$ cat config.mk
export PLATFORM = ihp-sg13g2
export DESIGN_NAME = mips_mem_loader
export DESIGN_NICKNAME = d
export VERILOG_FILES = /design/src/rtl/mips_pkg.sv /design/src/rtl/mips_loader_packer.sv /design/src/rtl/mips_mem_loader.sv
export SDC_FILE = /design/constraint.sdc
export NUM_CORES = 1
export LEC_CHECK = 0
export ABC_AREA = 1
export BUFFER_PORTS_ARGS = -buffer_cell sg13g2_buf_2
export CAP_MARGIN = 20
export CORE_ASPECT_RATIO = 1.1
export CORE_UTILIZATION = 30
export CTS_CLUSTER_SIZE = 6
export DETAILED_ROUTE_END_ITERATION = 12
export HOLD_SLACK_MARGIN = 0.06
export PLACE_DENSITY_LB_ADDON = 0.2
export SYNTH_ARGS = -nofsm -noshare
export SYNTH_HDL_FRONTEND = slang
export SYNTH_SLANG_ARGS = --single-unit
$ cat constraint.sdc
create_clock -name clk -period 1.7 [get_ports clk]
set_clock_uncertainty 0.05 [all_clocks]
set_input_delay 0 -clock clk [delete_from_list [all_inputs] [get_ports clk]]
set_output_delay 0 -clock clk [all_outputs]
set_load 0.02 [all_outputs]
$ cat src/rtl/mips_pkg.sv
// Shared MIPS definitions: loader state encodings and boot-frame geometry.
package mips_pkg;
  localparam logic [2:0] LD_HDR_HI = 3'd0;
  localparam logic [2:0] LD_HDR_LO = 3'd1;
  localparam logic [2:0] LD_DATA   = 3'd2;
  localparam logic [2:0] LD_CSUM   = 3'd3;
  localparam logic [2:0] LD_DONE   = 3'd4;
  localparam logic [2:0] LD_ERR    = 3'd5;

  localparam int LOADER_HDR_BYTES  = 2;
  localparam int LOADER_WORD_BYTES = 4;
endpackage

$ cat src/rtl/mips_loader_packer.sv
// Big-endian byte-to-word packer: word_done_o flags the 4th byte combinationally,
// word_o is the assembled word in that same cycle; stalls cleanly when en_i is low.
module mips_loader_packer
  import mips_pkg::*;
(
  input  logic        clk,
  input  logic        res,
  input  logic        en_i,
  input  logic [7:0]  byte_i,
  output logic [31:0] word_o,
  output logic        word_done_o
);
  localparam logic [1:0] LAST_IDX = 2'(LOADER_WORD_BYTES - 1);

  logic [1:0]  idx_q;
  logic [23:0] shift_q;

  assign word_done_o = en_i && (idx_q == LAST_IDX);
  assign word_o      = {shift_q, byte_i};

  always_ff @(posedge clk) begin
    if (res) begin
      idx_q   <= '0;
      shift_q <= '0;
    end else if (en_i) begin
      idx_q   <= idx_q + 2'd1;
      shift_q <= {shift_q[15:0], byte_i};
    end
  end
endmodule

$ cat src/rtl/mips_mem_loader.sv
// Boot loader: framed byte stream -> sequential word writes (1 cycle after 4th byte), core held in reset
// until done; in_ready drops only in DONE/ERR. Optional trailing checksum byte via LOADER_CHECKSUM_EN.
module mips_mem_loader
  import mips_pkg::*;
#(
  parameter int ADDR_W    = 8,
  parameter int BASE_ADDR = 0
) (
  input  logic              clk,
  input  logic              res,
  input  logic              in_valid,
  input  logic [7:0]        in_data,
  output logic              in_ready,
  output logic              mem_we,
  output logic [ADDR_W-1:0] mem_addr,
  output logic [31:0]       mem_wdata,
  output logic              cpu_res,
  output logic              done,
  output logic              err
);
  localparam logic [32:0] CAP = (33'd1 << ADDR_W) - 33'(BASE_ADDR);
`ifdef LOADER_CHECKSUM_EN
  localparam logic [2:0] AFTER_DATA = LD_CSUM;
`else
  localparam logic [2:0] AFTER_DATA = LD_DONE;
`endif

  logic [2:0]        state_q, state_d;
  logic [15:0]       n_q, n_d;
  logic [15:0]       widx_q, widx_d;
  logic              mem_we_q, mem_we_d;
  logic [ADDR_W-1:0] addr_q, addr_d;
  logic [31:0]       wdata_q, wdata_d;
  logic              done_q;
  logic              hs, pk_en, pk_done;
  logic [31:0]       pk_word;
  logic [15:0]       n_full;

  assign in_ready = (state_q == LD_HDR_HI) || (state_q == LD_HDR_LO) ||
                    (state_q == LD_DATA)   || (state_q == LD_CSUM);
  assign hs       = in_valid && in_ready;
  assign pk_en    = hs && (state_q == LD_DATA);
  assign n_full   = {n_q[15:8], in_data};

  mips_loader_packer u_packer (
    .clk         (clk),
    .res         (res),
    .en_i        (pk_en),
    .byte_i      (in_data),
    .word_o      (pk_word),
    .word_done_o (pk_done)
  );

`ifdef LOADER_CHECKSUM_EN
  logic [7:0] sum_q;
  always_ff @(posedge clk) begin
    if (res)     sum_q <= '0;
    else if (hs) sum_q <= sum_q + in_data;
  end
`endif

  always_comb begin
    state_d  = state_q;
    n_d      = n_q;
    widx_d   = widx_q;
    mem_we_d = 1'b0;
    addr_d   = addr_q;
    wdata_d  = wdata_q;
    case (state_q)
      LD_HDR_HI: if (hs) begin
        n_d     = {in_data, 8'h00};
        state_d = LD_HDR_LO;
      end
      LD_HDR_LO: if (hs) begin
        n_d = n_full;
        if (33'(n_full) > CAP)   state_d = LD_ERR;
        else if (n_full == 16'd0) state_d = AFTER_DATA;
        else                      state_d = LD_DATA;
      end
      LD_DATA: if (pk_done) begin
        mem_we_d = 1'b1;
        addr_d   = ADDR_W'(BASE_ADDR) + ADDR_W'(widx_q);
        wdata_d  = pk_word;
        widx_d   = widx_q + 16'd1;
        if (widx_q == n_q - 16'd1) state_d = AFTER_DATA;
      end
`ifdef LOADER_CHECKSUM_EN
      LD_CSUM: if (hs) begin
        state_d = (8'(sum_q + in_data) == 8'h00) ? LD_DONE : LD_ERR;
      end
`endif
      default: ;
    endcase
  end

  // done trails entry to DONE by one edge so the final write retires before the core starts.
  always_ff @(posedge clk) begin
    if (res) begin
      state_q  <= LD_HDR_HI;
      n_q      <= '0;
      widx_q   <= '0;
      mem_we_q <= 1'b0;
      addr_q   <= '0;
      wdata_q  <= '0;
      done_q   <= 1'b0;
    end else begin
      state_q  <= state_d;
      n_q      <= n_d;
      widx_q   <= widx_d;
      mem_we_q <= mem_we_d;
      addr_q   <= addr_d;
      wdata_q  <= wdata_d;
      done_q   <= done_q || (state_q == LD_DONE);
    end
  end

  assign mem_we    = mem_we_q;
  assign mem_addr  = addr_q;
  assign mem_wdata = wdata_q;
  assign done      = done_q;
  assign cpu_res   = !done_q;
  assign err       = (state_q == LD_ERR);
endmodule

==> results_dict.tcl, run 1 <==
set metrics [dict create \
    status "complete, but fails checks" \
    violations "max-fanout violations, negative setup slack" \
    crit_buf_inv 2 \
    dp_hpwl_microns 12900 \
    power.leakage_nw 1140 \
    fin_crit_ns 1.71 \
    portBuffers 55 \
    root_buffer "buf_8" \
    slowest_delay_ns 0.19 \
    synth.largest_area_cell "dfrbpq_1" \
    worst_pin_slew_ns 0.358 \
    yosys.area_share.simple_pct 19.8 \
    synth.ff_latch_count 103 \
    cts_tree "done" \
    synthTopCellsByArea "dfrbpq_1 57%, o21ai_1 7.8%, nand2_1 7.6%" \
    p_sw_share_pct 17.4 \
    wl_metal4_microns 334 \
    crit_family "simple AND/OR/NAND/NOR gates" \
    cts.sinks 103 \
    first_global_vias 4273 \
    cellPowerDensity_mw_per_mm2 522 \
    row_count 47 \
    setup_slack_ns -0.00729 \
    die-area_sq_mm 0.0427 \
    drt_iter0_drc 117 \
    synth.top_cells.by_count "103 x dfrbpq_1, 92 x nand2_1, 86 x inv_1" \
    cp_cell_sequence "nor2_2 > nand4_1 > nor4_2 > buf_2 > nand4_1 > nand2_1 > xnor2_1 > nand2_1 > nor2_2 > nand2_2 > nand2_2 > buf_1 > nor2_2 > nor2_2" \
    start_util_pct 30.5 \
    antenna_cells 0 \
    routedLengthmetal2_microns 8780 \
    p_int_mw 4.96 \
    yosys_warnings 1 \
    required_ns 1.85 \
    synth_compound_area_share_pct 12.9 \
    cp_max_fo 4 \
    grt.total_usage_pct 5.42 \
    synth.most_common_cell "dfrbpq_1" \
    syn_to_final_growth_pct 30.3 \
    ant_nets 0 \
    slowest_stage "dfrbpq_2" \
    drive_above_1_share_pct 16.7 \
    viasPerCell 5.03 \
    max-clock-path-buffers 2 \
    synth_ff_type "dfrbpq_1" \
    synth-seq-area-share_pct 57.2 \
    setup_viol 1 \
    drcViolationCount 0 \
    p_comb_share_pct 7.8 \
    taps 0 \
    clk_pin_slew_ns 0.03 \
    synth.area.mux_share_pct 0 \
    clock_latency_ns 0.31 \
    synth_comb_area_leader "simple AND/OR/NAND/NOR gates" \
    hold_class "input port to register" \
    core_sq_mm 0.0290 \
    yosysUniqueCellTypes 28 \
    nets 810 \
    wl_per_cell_microns 20.7 \
    pwr-share-clk_pct 35.9 \
    finalInstanceArea_sq_mm 0.0115 \
    finalCritPeriodShare_pct 100 \
    max_freq_ghz 0.586 \
    synth_top_area_share_pct 57.2 \
    crit_path_end_kind "register" \
    fin_util_pct 39.7 \
    dr.pass1.iters 4 \
    finalHoldViolCount 0 \
    max-cap-violations 0 \
    wirelength_microns 16700 \
    drv_fanout 1 \
    grt_first_pass_wirelength_microns 26400 \
    power_mw 6.00 \
    io_pins 56 \
    hold_slack_ns 0.226 \
    wl_metal3_microns 7570 \
    htree_levels 4 \
    ir_drop_mv 18.9 \
    syn_inst 566 \
    cts_inserted_buffers 17 \
    slew_violations 0 \
    gr-total-overflow 0 \
    fill_cells 1883 \
    pwr-share-seq_pct 56.3 \
    synthXorXnorAreaFrac_pct 2.14 \
    syn-mean-instance-area_sq_um 15.6 \
    worstPathArrival_ns 1.85 \
    critical_path_class "register to register" \
    vias 4054 \
    antenna_found_initial 0 \
    rsz0062_at_grt "true" \
    die_y_microns 215 \
    cp_common_cell "nor2_2" \
    p_switching_mw 1.04 \
    place_area_sq_mm 0.0103 \
    die_width_microns 199 \
    gp_congestion 0.488 \
    max_slew_margin_pct 85.7 \
    syn-cell-area_sq_mm 0.00883 \
    grt_max_degree 17 \
    cp-start-kind "register" \
]
through the flow:
stage,setup slack [ns],std cells,setup TNS [ns]
2_1_floorplan,0.0119,668,0
3_3_place_gp,0.0249,753,0
3_5_place_dp,-0.0250,753,-0.0716
4_1_cts,0.000971,792,0
5_1_grt,-0.174,806,-0.779
6_report,-0.00729,806,-0.00729
power groups by stage:
stage	Combinational [mW]	Sequential, mW	Clock [mW]
floorplan	0.287	3.40	0
detailed placement	0.394	3.41	0
global route	0.524	3.38	2.33
finish	0.466	3.38	2.16
CTS	0.419	3.38	2.22
global placement	0.388	3.41	0
kinds of logic after synthesis:
family | after synthesis
AO/OA/AOI/OAI | 124
XOR/XNOR | 13
buffers and inverters | 112
flip-flops | 103
other | 1
AND/OR/NAND/NOR | 213
layout make-up:
cell class              instances  area [sq um]  share of cell area, %
flip-flops and latches        103          5050                   43.9
tie cells                     103           748                   6.50
clock inverters                 9          49.0                  0.426
multi-input cells             350          3190                   27.7
inverters                      89           513                   4.46
repair buffers                135          1200                   10.5
clock buffers                  17           749                   6.51
worst register-to-register path: stages, from the launching register on:
cell and delay, ns:
dfrbpq_2 0.19, nor2_2 0.08, nand4_1 0.18, nor4_2 0.18, buf_2 0.13, nand4_1 0.15, nand2_1 0.09, xnor2_1 0.11
nand2_1 0.10, nor2_2 0.07, nand2_2 0.07, nand2_2 0.06, buf_1 0.09, nor2_2 0.03, nor2_2 0.04
timing repair:
action | CTS | global route
setup buffers | 3 | 14
gates resized for setup | 3 | 40
pin swaps | 6 | 18
endpoints found under the setup margin | 3 | 39
endpoints found under the hold margin | 53 | 0
cloned | 0 | 0
hold buffers | 10 | 0
registers in the layout, summed over array words and instances, names as in the netlist:
signal,flops
u_packer.idx_q,2
done,1
mem_addr,8
state_q,3
n_q,16
mem_wdata,32
widx_q,16
mem_we,1
u_packer.shift_q,24
path summary, 6_finish.rpt:
path                                          from                          to  slack (ns)  depth (start not counted)
setup / recovery               n_q[0]$_SDFFE_PP0P_     state_q[0]$_SDFFE_PP0P_      -0.007                         14
hold / removal                          in_data[5]   mem_wdata[5]$_SDFFE_PP0P_        0.23                          4
setup reg to reg               n_q[0]$_SDFFE_PP0P_     state_q[0]$_SDFFE_PP0P_      -0.007                         14
hold reg to reg   u_packer.shift_q[8]$_SDFFE_PP0P_  mem_wdata[16]$_SDFFE_PP0P_        0.24                          2
per-layer routing:
metal / vias to the layer above / part of all wire (%) / track usage, %
Metal5: - / 0 / 0
Metal4: 0 / 2.0 / 0.105
Metal3: 47 / 45 / 9.06
Metal2: 1739 / 53 / 12.9
Metal1: 2268 / - / -
cells in the final DEF, fill, tap and decap left out, types with 17 or more instances in the layout:
| cell | n |
|---|---|
| tiehi | 103 |
| dfrbpq_1 | 99 |
| inv_1 | 94 |
| nand2_1 | 78 |
| o21ai_1 | 76 |
| buf_2 | 65 |
| buf_1 | 58 |
| nor2_1 | 40 |
| a21oi_1 | 39 |
| nand2_2 | 20 |
| nor3_1 | 17 |
Power figures use the tool's default switching activity.
==> inputs of run 2 (changes only) <==
Settings changed: PLACE_DENSITY_LB_ADDON 0.2 to unset, REMOVE_ABC_BUFFERS set to 1.
==> results_dict.tcl, run 2 (synthesis results as in run 1) <==
set metrics [dict create \
    viasPerCell 4.93 \
    io_pins 56 \
    die-area_sq_mm 0.0427 \
    taps 0 \
    grt_first_pass_wirelength_microns 24500 \
    antenna_found_initial 0 \
    status "complete, but fails checks" \
    drt_iter0_drc 158 \
    routedLengthmetal2_microns 8490 \
    portBuffers 55 \
    seqCellArea_sq_mm 0.00505 \
    dp_hpwl_microns 12300 \
    metal4_usage_pct 0.0105 \
    first_global_vias 3981 \
    wirelength_microns 15900 \
    syn_to_final_growth_pct 31.7 \
    worst_pin_slew_ns 0.353 \
    die_width_microns 199 \
    max-clock-path-buffers 2 \
    finalHoldViolCount 0 \
    fin_crit_ns 1.67 \
    fill_cells 1817 \
    max-cap-violations 0 \
    largest_reg_flops 32 \
    finalCritPeriodShare_pct 98.3 \
    gp_congestion 0.487 \
    max_freq_ghz 0.598 \
    setup_viol 0 \
    drv_fanout 1 \
    rrSetupSlack_ns 0.03 \
    rsz0062_at_grt "true" \
    drcViolationCount 0 \
    root_buffer "buf_8" \
    drive_above_1_share_pct 16.8 \
    wl_metal4_microns 390 \
    grt_max_degree 17 \
    cellPowerDensity_mw_per_mm2 517 \
    core_sq_mm 0.0290 \
    grt-busiest-layer "Metal2" \
    cts_inserted_buffers 17 \
    multiInputGateArea_sq_mm 0.00319 \
    grt.total_usage_pct 5.05 \
    wl_metal3_microns 7030 \
    critical_path_class "register to register" \
    htree_levels 4 \
    dr.pass1.iters 4 \
    worstPathArrival_ns 1.81 \
    cts_tree "done" \
    layout_common_cells "103 x tiehi, 101 x dfrbpq_1, 95 x inv_1, 76 x o21ai_1, 73 x nand2_1" \
    wl_per_cell_microns 19.6 \
    ant_nets 0 \
    start_util_pct 30.5 \
    cp-start-kind "register" \
    antenna_cells 0 \
    cts.sinks 103 \
    hold_slack_ns 0.220 \
    mostFrequentLayoutCell "tiehi" \
    row_count 47 \
    slew_violations 0 \
    hold_class "input port to register" \
    clock_latency_ns 0.30 \
    metal2_usage_pct 12.1 \
    fin_util_pct 40.1 \
    violations "max-fanout violations" \
    cp_max_fo 4 \
    required_ns 1.83 \
    max_slew_margin_pct 85.9 \
    clk_pin_slew_ns 0.03 \
    metal3_usage_pct 8.43 \
    ir_drop_mv 12.9 \
    nets 815 \
    vias 3997 \
    die_y_microns 215 \
    crit_path_end_kind "register" \
    power.leakage_nw 1140 \
    gr-total-overflow 0 \
]
run 2: changes by cell type in the layout (fill, tap and decap cells not counted), sizes merged:
cell,before,now
buf,142,147
run 2: final timing paths:
kind,start,endpoint,depth (start not counted)
setup / recovery,n_q[0]$_SDFFE_PP0P_,state_q[0]$_SDFFE_PP0P_,17
hold reg to reg,u_packer.shift_q[14]$_SDFFE_PP0P_,mem_wdata[22]$_SDFFE_PP0P_,2
hold / removal,res,done$_SDFF_PP0_,3
setup reg to reg,n_q[0]$_SDFFE_PP0P_,state_q[0]$_SDFFE_PP0P_,17
run 2: layer usage:
metal	part of all wire, %	up-vias
Metal1	-	2276
Metal2	53	1662
Metal3	44	59
Metal4	2.5	0
Metal5	0	-
run 2: repair_timing:
item | 4_1_cts | 5_1_grt
cloned | 0 | 0
hold buffers | 10 | 0
gates resized for setup | 3 | 33
setup buffers | 1 | 19
endpoints found under the setup margin | 1 | 26
hold endpoints to repair | 48 | 0
pin swaps | 4 | 18
run 2: report_power, final:
part	internal, mW	switching (mW)	total (mW)
registers	3.35	0.0310	3.38
logic	0.200	0.290	0.490
clock network	1.42	0.716	2.14
run 2: critical path, cell delays in order (launching register included):
cell      delay, ns
dfrbpq_1       0.18
nor2_2         0.08
nand3_1        0.12
nor2_2         0.09
nand4_1        0.12
buf_2          0.12
nor2_2         0.06
nand3_1        0.12
buf_2          0.11
buf_1          0.07
nand3_1        0.05
nand2_2        0.06
nand2_2        0.04
nor2_2         0.04
nand2_2        0.03
nand2_2        0.08
nor2_1         0.09
nor2_2         0.05
run 2: cell type report:
type | count | area share (%)
inverter | 89 | 4.37
clock buffer | 17 | 6.44
clock inverter | 9 | 0.421
timing repair buffer | 140 | 11.5
tie | 103 | 6.43
sequential | 103 | 43.4
multi-input combinational | 350 | 27.4
run 2: stage by stage:
step | cell area (sq um) | power (mW) | setup WS (ns) | setup TNS [ns] | std cells
4_1_cts | 11400 | 6.00 | 0.00479 | 0 | 792
3_5_place_dp | 10400 | 3.81 | 0.00844 | 0 | 755
3_3_place_gp | 10400 | 3.81 | 0.0504 | 0 | 755
6_report | 11600 | 6.01 | 0.0281 | 0 | 811
2_1_floorplan | 9380 | 3.67 | -0.597 | -26.50 | 645
5_1_grt | 11600 | 6.22 | -0.138 | -0.462 | 811
==> inputs of run 3 (changes only) <==
Settings changed: GPL_TIMING_DRIVEN set to 0, SYNTH_HIERARCHICAL set to 1.
==> results_dict.tcl, run 3 <==
set metrics [dict create \
    reg2reg_to "widx_q[13]$_SDFFE_PP0P_" \
    synth-seq-area-share_pct 53.5 \
    cp-start-kind "register" \
    cts_inserted_buffers 17 \
    rsz0062_at_grt "true" \
    power.leakage_nw 1220 \
    gp_congestion 0.456 \
    finalInstanceArea_sq_mm 0.0121 \
    syn-mean-instance-area_sq_um 16.2 \
    taps 0 \
    fin_crit_ns 1.97 \
    yosys_warnings 4 \
    synth.area.mux_share_pct 0 \
    io_pins 56 \
    grt_max_degree 17 \
    cp_max_fo 3 \
    vias 4187 \
    max_freq_ghz 0.508 \
    cellPowerDensity_mw_per_mm2 522 \
    fill_cells 1921 \
    htree_levels 4 \
    antenna_cells 0 \
    first_global_vias 4350 \
    core_sq_mm 0.0306 \
    antenna_found_initial 0 \
    die-area_sq_mm 0.0451 \
    ir_drop_mv 7.21 \
    dr.pass1.iters 4 \
    synth_compound_area_share_pct 10.9 \
    start_util_pct 30.8 \
    critPathCapture "widx_q[13]$_SDFFE_PP0P_" \
    slew_violations 0 \
    root_buffer "buf_8" \
    violations "max-fanout violations, negative setup slack" \
    cts.sinks 103 \
    critical_path_class "register to register" \
    synth.largest_area_cell "dfrbpq_1" \
    setup_viol 10 \
    max-clock-path-buffers 2 \
    finalCritPeriodShare_pct 116 \
    synthTopCellsByArea "dfrbpq_1 54%, nor2_1 5.2%, a21oi_1 4.9%" \
    largest_reg_flops 32 \
    multiInputGateArea_sq_mm 0.00347 \
    max-cap-violations 0 \
    wirelength_microns 17200 \
    layout_common_cells "103 x tiehi, 100 x dfrbpq_1, 86 x inv_1, 78 x buf_1" \
    required_ns 1.82 \
    synth.top_cells.by_count "103 x dfrbpq_1, 80 x inv_1, 67 x nor2_1" \
    dp_hpwl_microns 12700 \
    synthXorXnorAreaFrac_pct 2.77 \
    die_y_microns 221 \
    cts_tree "done" \
    yosysUniqueCellTypes 28 \
    synth_comb_area_leader "simple AND/OR/NAND/NOR gates" \
    fin_util_pct 39.6 \
    syn_inst 581 \
    syn-cell-area_sq_mm 0.00943 \
    drv_fanout 1 \
    mostFrequentLayoutCell "tiehi" \
    finalHoldViolCount 0 \
    portBuffers 55 \
    synth_ff_type "dfrbpq_1" \
    clock_latency_ns 0.29 \
    rr_startpoint "state_q[1]$_SDFFE_PP0P_" \
    clk_pin_slew_ns 0.03 \
    ant_nets 0 \
    grt.total_usage_pct 5.43 \
    crit_path_end_kind "register" \
    synth.most_common_cell "dfrbpq_1" \
    worstPathArrival_ns 2.09 \
    nets 840 \
    setup_slack_ns -0.270 \
    layout.cells.non_filler 836 \
    min_path_cells 4 \
    worst_pin_slew_ns 0.367 \
    row_count 48 \
    wl_per_cell_microns 20.6 \
    synth.ff_latch_count 103 \
    dp.cells 749 \
    synth_top_area_share_pct 53.5 \
    max_slew_margin_pct 85.4 \
    drive_above_1_share_pct 20.9 \
    drt_iter0_drc 207 \
    grt_first_pass_wirelength_microns 28200 \
    critPathLaunch "state_q[1]$_SDFFE_PP0P_" \
    die_width_microns 204 \
    rrSetupSlack_ns -0.27 \
    hold_class "input port to register" \
    status "complete, but fails checks" \
    place_area_sq_mm 0.0105 \
    yosys.area_share.simple_pct 22.5 \
    gr-total-overflow 0 \
    hold_slack_ns 0.0515 \
    syn_to_final_growth_pct 28.6 \
    viasPerCell 5.01 \
    power_mw 6.32 \
    reg2reg_depth 25 \
    seqCellArea_sq_mm 0.00505 \
    drcViolationCount 0 \
]
-- run 3: worst min path at each step --
stage | from | endpoint | slack, ns
3_3_place_gp | in_data[7] | n_q[15]$_SDFFE_PP0P_ | 0.18
5_1_grt | res | n_q[5]$_SDFFE_PP0P_ | 0.10
6_report | res | n_q[5]$_SDFFE_PP0P_ | 0.05
3_5_place_dp | in_data[7] | n_q[15]$_SDFFE_PP0P_ | 0.18
4_1_cts | res | n_q[5]$_SDFFE_PP0P_ | 0.07
2_1_floorplan | res | done$_SDFF_PP0_ | 0.003
-- run 3: per-stage QoR --
step           worst slack, ns  setup TNS [ns]
2_1_floorplan            -1.41          -32.74
3_3_place_gp             -2.26          -78.80
3_5_place_dp             -1.60          -50.88
4_1_cts                 -0.467           -8.65
5_1_grt                 -0.470           -3.78
6_report                -0.270           -1.95
-- run 3: logic make-up after synthesis --
family	count (synthesis)
and+or+nand+nor	230
xor gates and xnor gates	18
other	2
AOI/OAI and AO/OA	111
DFF	103
buffers and inverters	117
-- run 3: final cells by class --
class                   count  area share [%]
clock buffers              17            6.18
clock inverters             9           0.404
inverters                  83            4.19
multi-input cells         359            28.6
flip-flops and latches    103            41.7
tie cells                 103            6.17
repair buffers            162            12.8
-- run 3: what timing repair did --
item                                   4_1_cts  5_1_grt
setup buffers                               60       17
resized for setup                           51       20
hold buffers                                 9        0
endpoints found under the hold margin       32        0
setup endpoints to repair                   85       54
pin swaps                                   10       21
-- run 3: critical path, stage by stage, from the launching register on --
cell      delay, ns
dfrbpq_2       0.20
inv_4          0.03
nor3_2         0.10
and2_2         0.13
nand3_1        0.09
inv_1          0.06
nand2_2        0.09
buf_8          0.10
inv_8          0.02
nand2_2        0.05
nor2_2         0.07
nand2_2        0.06
inv_2          0.04
nand2_2        0.06
nor2_2         0.08
nand2_2        0.06
nor2_2         0.07
nand2_2        0.07
inv_4          0.03
nand2_2        0.05
nor2_2         0.07
nand2_2        0.06
buf_1          0.08
inv_2          0.04
buf_1          0.07
nor3_1         0.03
-- run 3: power breakdown --
part / internal, mW / total (mW) / switching, mW
Combinational: 0.280 / 0.677 / 0.396
Sequential: 3.44 / 3.50 / 0.0631
Clock: 1.42 / 2.14 / 0.719
-- run 3: layer usage --
metal,routed length (microns),up-vias,GRT usage (%)
Metal4,674,2,0.0799
Metal5,9,-,0
Metal3,6720,72,7.53
Metal2,9840,1778,15.0
Metal1,-,2335,-
